[src/rtl/idma_axis_buf_pkg.sv]
// Shared types and helpers for the iDMA AXI-Stream write packet buffer.
package idma_axis_buf_pkg;

  // STORE: store-and-forward, CUT: oversize packet forwarded as stored
  typedef enum logic {
    STORE = 1'b0,
    CUT   = 1'b1
  } buf_state_e;

  localparam int unsigned StatsBytesWidth = 64;
  localparam int unsigned StatsPktsWidth  = 32;
  // Widest tkeep the byte counter handles (DataWidth up to 1024 bits)
  localparam int unsigned MaxKeepWidth    = 128;

  // Number of valid bytes in a (zero-extended) tkeep mask
  function automatic logic [StatsBytesWidth-1:0] popcount_keep(input logic [MaxKeepWidth-1:0] keep);
    logic [StatsBytesWidth-1:0] cnt;
    cnt = '0;
    for (int unsigned i = 0; i < MaxKeepWidth; i++) begin
      cnt = cnt + StatsBytesWidth'(keep[i]);
    end
    return cnt;
  endfunction

endpackage

[src/rtl/idma_axis_beat_fifo.sv]
// Circular register FIFO holding {tlast, tkeep, tdata} beats.
// Pointers wrap modulo Depth (power of two); occ tracks fill level.
// Callers qualify push_i with !full_o and pop_i with !empty_o.
module idma_axis_beat_fifo
  import idma_axis_buf_pkg::*;
#(
  parameter int unsigned DataWidth = 64,
  parameter int unsigned Depth     = 16,
  parameter int unsigned KeepWidth = DataWidth / 8,
  parameter int unsigned CntWidth  = $clog2(Depth) + 1
) (
  input  logic                 clk_i,
  input  logic                 rst_i,
  input  logic                 clear_i,
  input  logic                 push_i,
  input  logic [DataWidth-1:0] wdata_i,
  input  logic [KeepWidth-1:0] wkeep_i,
  input  logic                 wlast_i,
  input  logic                 pop_i,
  output logic [DataWidth-1:0] rdata_o,
  output logic [KeepWidth-1:0] rkeep_o,
  output logic                 rlast_o,
  output logic [CntWidth-1:0]  occ_o,
  output logic                 full_o,
  output logic                 empty_o
);

  localparam int unsigned PtrWidth   = $clog2(Depth);
  localparam int unsigned EntryWidth = DataWidth + KeepWidth + 1;

  logic [EntryWidth-1:0] entry_q [Depth];
  logic [PtrWidth-1:0]   wptr_q, rptr_q;
  logic [CntWidth-1:0]   occ_q;

  for (genvar gi = 0; gi < Depth; gi++) begin : g_entry
    // Capture the incoming beat in the slot addressed by the write pointer
    always_ff @(posedge clk_i or posedge rst_i) begin
      if (rst_i) begin
        entry_q[gi] <= '0;
      end else if (push_i && !clear_i && (wptr_q == PtrWidth'(gi))) begin
        entry_q[gi] <= {wlast_i, wkeep_i, wdata_i};
      end
    end
  end

  // Pointer and occupancy bookkeeping; a flush overrides any push or pop
  always_ff @(posedge clk_i or posedge rst_i) begin
    if (rst_i) begin
      wptr_q <= '0;
      rptr_q <= '0;
      occ_q  <= '0;
    end else if (clear_i) begin
      wptr_q <= '0;
      rptr_q <= '0;
      occ_q  <= '0;
    end else begin
      if (push_i) wptr_q <= wptr_q + PtrWidth'(1);
      if (pop_i)  rptr_q <= rptr_q + PtrWidth'(1);
      if (push_i && !pop_i) begin
        occ_q <= occ_q + CntWidth'(1);
      end else if (!push_i && pop_i) begin
        occ_q <= occ_q - CntWidth'(1);
      end
    end
  end

  assign {rlast_o, rkeep_o, rdata_o} = entry_q[rptr_q];
  assign occ_o   = occ_q;
  assign full_o  = (occ_q == CntWidth'(Depth));
  assign empty_o = (occ_q == '0);

endmodule

[src/rtl/idma_axis_wr_pkt_buffer.sv]
// Store-and-forward AXI-Stream packet buffer with cut-through fallback for
// packets larger than the storage. Optional statistics outputs are enabled
// by defining IDMA_AXIS_PKT_STATS_EN.
module idma_axis_wr_pkt_buffer
  import idma_axis_buf_pkg::*;
#(
  parameter int unsigned DataWidth = 64,
  parameter int unsigned Depth     = 16,
  parameter int unsigned KeepWidth = DataWidth / 8,
  parameter int unsigned CntWidth  = $clog2(Depth) + 1
) (
  input  logic                 clk_i,
  input  logic                 rst_i,
  input  logic [DataWidth-1:0] s_tdata_i,
  input  logic [KeepWidth-1:0] s_tkeep_i,
  input  logic                 s_tlast_i,
  input  logic                 s_tvalid_i,
  output logic                 s_tready_o,
  output logic [DataWidth-1:0] m_tdata_o,
  output logic [KeepWidth-1:0] m_tkeep_o,
  output logic                 m_tlast_o,
  output logic                 m_tvalid_o,
  input  logic                 m_tready_i,
  input  logic                 clear_i,
  output logic [CntWidth-1:0]  pkt_count_o,
  output logic                 oversize_o
`ifdef IDMA_AXIS_PKT_STATS_EN
  ,
  output logic [StatsBytesWidth-1:0] stat_bytes_o,
  output logic [StatsPktsWidth-1:0]  stat_pkts_o
`endif
);

  buf_state_e          state_q, state_d;
  logic [CntWidth-1:0] pkt_cnt_q;
  logic [CntWidth-1:0] occ;
  logic                full, empty;
  logic                push, pop;

  // Ready never looks at the downstream side, so the last slot is never
  // handed to a push on the strength of a same-cycle pop.
  assign s_tready_o = !full;
  assign push       = s_tvalid_i && s_tready_o;
  assign m_tvalid_o = !empty && ((pkt_cnt_q != '0) || (state_q == CUT));
  assign pop        = m_tvalid_o && m_tready_i;

  idma_axis_beat_fifo #(
    .DataWidth (DataWidth),
    .Depth     (Depth),
    .KeepWidth (KeepWidth),
    .CntWidth  (CntWidth)
  ) u_fifo (
    .clk_i   (clk_i),
    .rst_i   (rst_i),
    .clear_i (clear_i),
    .push_i  (push),
    .wdata_i (s_tdata_i),
    .wkeep_i (s_tkeep_i),
    .wlast_i (s_tlast_i),
    .pop_i   (pop),
    .rdata_o (m_tdata_o),
    .rkeep_o (m_tkeep_o),
    .rlast_o (m_tlast_o),
    .occ_o   (occ),
    .full_o  (full),
    .empty_o (empty)
  );

  // Count complete packets held: tlast in adds one, tlast out removes one
  always_ff @(posedge clk_i or posedge rst_i) begin
    if (rst_i) begin
      pkt_cnt_q <= '0;
    end else if (clear_i) begin
      pkt_cnt_q <= '0;
    end else if ((push && s_tlast_i) && !(pop && m_tlast_o)) begin
      pkt_cnt_q <= pkt_cnt_q + CntWidth'(1);
    end else if (!(push && s_tlast_i) && (pop && m_tlast_o)) begin
      pkt_cnt_q <= pkt_cnt_q - CntWidth'(1);
    end
  end

  assign pkt_count_o = pkt_cnt_q;

  // Mode state register
  always_ff @(posedge clk_i or posedge rst_i) begin
    if (rst_i) begin
      state_q <= STORE;
    end else begin
      state_q <= state_d;
    end
  end

  // Full with no complete packet means the packet cannot fit: forward it as
  // it arrives until its tlast beat leaves
  always_comb begin
    state_d = state_q;
    if (clear_i) begin
      state_d = STORE;
    end else begin
      unique case (state_q)
        STORE: if (full && (pkt_cnt_q == '0)) state_d = CUT;
        CUT:   if (pop && m_tlast_o)          state_d = STORE;
        default: state_d = STORE;
      endcase
    end
  end

  // Oversize flag is high in the single cycle that commits the switch to CUT
  always_comb begin
    oversize_o = 1'b0;
    if (!clear_i && (state_q == STORE) && full && (pkt_cnt_q == '0)) begin
      oversize_o = 1'b1;
    end
  end

`ifdef IDMA_AXIS_PKT_STATS_EN
  logic [StatsBytesWidth-1:0] stat_bytes_q;
  logic [StatsPktsWidth-1:0]  stat_pkts_q;

  // Running byte and packet totals over delivered beats; survive a flush
  always_ff @(posedge clk_i or posedge rst_i) begin
    if (rst_i) begin
      stat_bytes_q <= '0;
      stat_pkts_q  <= '0;
    end else if (pop && !clear_i) begin
      stat_bytes_q <= stat_bytes_q + popcount_keep(MaxKeepWidth'(m_tkeep_o));
      if (m_tlast_o) stat_pkts_q <= stat_pkts_q + StatsPktsWidth'(1);
    end
  end

  assign stat_bytes_o = stat_bytes_q;
  assign stat_pkts_o  = stat_pkts_q;
`else
  // Occupancy is only consumed inside the FIFO in this build
  logic unused_occ;
  assign unused_occ = ^occ;
`endif

endmodule

[config.mk]
export PLATFORM = ihp-sg13g2
export DESIGN_NAME = idma_axis_wr_pkt_buffer
export DESIGN_NICKNAME = d
export VERILOG_FILES = /design/src/rtl/idma_axis_buf_pkg.sv /design/src/rtl/idma_axis_beat_fifo.sv /design/src/rtl/idma_axis_wr_pkt_buffer.sv
export SDC_FILE = /design/constraint.sdc
export NUM_CORES = 2
export LEC_CHECK = 0
export ABC_AREA = 1
export BUFFER_PORTS_ARGS = -buffer_cell sg13g2_buf_4
export CAP_MARGIN = 5
export CORE_MARGIN = 20
export CORE_UTILIZATION = 40
export CTS_CLUSTER_DIAMETER = 80
export DETAILED_ROUTE_END_ITERATION = 10
export PLACE_DENSITY = 0.66
export SLEW_MARGIN = 5
export SYNTH_ARGS = -nofsm -noshare
export SYNTH_HDL_FRONTEND = slang
export SYNTH_SLANG_ARGS = --single-unit
export TNS_END_PERCENT = 30
[constraint.sdc]
create_clock -name clk_i -period 22.3 [get_ports clk_i]
set_input_delay 3.345 -clock clk_i [delete_from_list [all_inputs] [get_ports clk_i]]
set_output_delay 3.345 -clock clk_i [all_outputs]
set_load 0.01 [all_outputs]
==> impl_metrics.toml <==
[status]
status = "complete, but fails checks"
violations = "max-fanout violations"

[clock_tree]
htreeDepth = 5
clock_sinks = 1187
clockRootBuffer = "buf_16"
cts_setup_buffers = 0
cts_resized = 0
clock_latency_ps = 430
clk_pin_slew_ps = 20
numCtsBuffers = 199
tritoncts = "done"
cts_hold_buffers = 0
cts.path.max_buffers = 4

[global_routing]
grt_pass1_wl_um = 336000
antenna_found_initial = 0
grt_pass1_vias = 46585
grt_max_degree = 17
overflow = 0
track_usage = 0.09454

[synthesis]
syn_area_um2 = 100800
synthFlopType = "dfrbpq_1"
synthesis.nets = 6210
synth_cells = 6132
synth_top_area_frac = 0.5769
yosysUniqueCellTypes = 34
yosysWarnings = 1
yosysSeqAreaShare = 0.5769
syn_avg_cell_area_um2 = 16.44
synth_common_cells = "o21ai_1, dfrbpq_1, nand2_1"
synth_top_cell_by_area = "dfrbpq_1"
synth-seq-cells = 1187
synth_most_common_cell = "o21ai_1"
ys_top_cells_by_area = "dfrbpq_1, o21ai_1, nand2_1, nor2_1, a21oi_1"

[sta]
hold_viol_final = 0
drv_fanout = 1
clock.fmax_mhz = 141.4
relSlewSlack = 0.8388
worst-slew-pin-transition_ps = 404.3
fin_crit_ps = 7073
finalMaxSlewViolations = 0
fin_crit_sh = 0.3172
rsz0062_at_grt = "false"
fin_setup_tns_ps = 0
setup_viol = 0
clock_skew_ps = 20.10

[routing]
wl_metal4_um = 6488
drt-pass1-iter-count = 5
top_layer = "Metal5"
ant_nets = 0
wl_metal2_um = 108000
drtIter0Drc = 2324
drcViolationCount = 0
vias = 46317
wl_metal3_um = 107200
routed_wl_um = 221800
routedWlPerCell_um = 32.06
viasPerCell = 6.697

[critical_path]
crit_path_max_fanout = 5
arrival_ps = 3730
crit_type = "input port to output pin"
crit_required_ps = 18950
cp-end-kind = "output pin"
worst_setup_path_start_kind = "input port"

[pwr]
total_leakage_power_uw = 9.260
ir_drop_mv = 1.741
total_power_uw = 6224
power_density_nw_per_um2 = 54.98

[run]
maxCapViolations = 0

[floorplan]
nWellTaps = 0
die_w_um = 542.0
die_y_um = 542.0
placementRows = 132
core_um2 = 250300
dieArea_um2 = 293700
start_util = 0.4027
pin_count = 159

[min_path]
hp-class = "register to register"

[placed_design]
port-buffer-count = 158
hpwlAfterDp_um = 164600
dpl_cell_area_um2 = 103600
place.gp.congestion = 0.4828
dp_cells = 6701

[layout]
fin_nets = 6980
syn_to_final_growth_pct = 12.30
finish.instance_area_um2 = 113200
finalNonFillerCells = 6916
diodes = 0
layout-drive-gt1-share = 0.06001
==> cells by family after synthesis <==
logic type | after synthesis | share of synthesized area
buffers and inverters | 801 | 0.07788
DFF | 1187 | 0.5769
and+or+nand+nor | 2427 | 0.1881
muxes | 1 | 0.0001800
xor gates and xnor gates | 4 | 0.0005761
AOI/OAI and AO/OA | 1712 | 0.1563
==> cells in the final DEF, fill, tap and decap left out, types with 63 or more instances in the layout <==
master    count
nand2_1    1184
a21oi_1     245
o21ai_1    1410
dfrbpq_1   1187
buf_1       968
inv_1       238
nand2b_1     63
buf_4       158
nor3_1      137
nor2_1      747
buf_16      210
nor4_1      180
==> per-stage QoR <==
step                      worst slack [ps]  utilization  hold WS, ps
after floorplan                       8790            -        264.7
after global placement               15260       0.4140        275.0
after detailed placement             15230       0.4140        279.0
after CTS                            15220       0.4522        286.9
after global routing                 15140       0.4522        295.1
final                                15230       0.4522        284.7
==> per-layer routing <==
metal | global-route usage | up-vias
Metal1 | - | 22912
Metal2 | 0.2146 | 22379
Metal3 | 0.1671 | 1024
Metal4 | 0.0003907 | 2
Metal5 | 0 | -
==> worst paths after layout <==
path / from / endpoint / slack [ps] / depth (start not counted)
worst max-delay path: clear_i / oversize_o / 15230 / 3
worst min register to register: u_fifo.entry_q[1072] / u_fifo.entry_q[1072] / 280 / 2
min in group asynchronous: rst_i / u_fifo.entry_q[811] / 3110 / 2
worst min-delay path: u_fifo.entry_q[1072] / u_fifo.entry_q[1072] / 280 / 2
worst max register to register: u_fifo.occ_o[1] / u_fifo.entry_q[210] / 19290 / 16
max in group asynchronous: rst_i / u_fifo.entry_q[1079] / 16740 / 12
==> critical path, cell delays in order <==
cell	delay, ps
buf_4	70
nor3_1	160
buf_4	150
==> sequential cells by signal, indices dropped and copies added, names as in the netlist <==
name,cells
u_fifo.rptr_q,4
state_q,1
u_fifo.entry_q,1168
u_fifo.wptr_q,4
u_fifo.occ_o,5
pkt_count_o,5
==> area by class of cell <==
class	instances	area, um2
sequential	1187	58150
fill	14613	137100
multi-input combinational	4144	34790
clock inverter	4	23.59
inverter	244	1355
timing repair buffer	1126	9319
clock buffer	211	9549
==> where the power goes <==
group	switching [uW]	internal (uW)
Clock	666	1370
Sequential	80.4	3200
Combinational	557	335
Total	1300	4910
(Power assumes the default switching activity.)
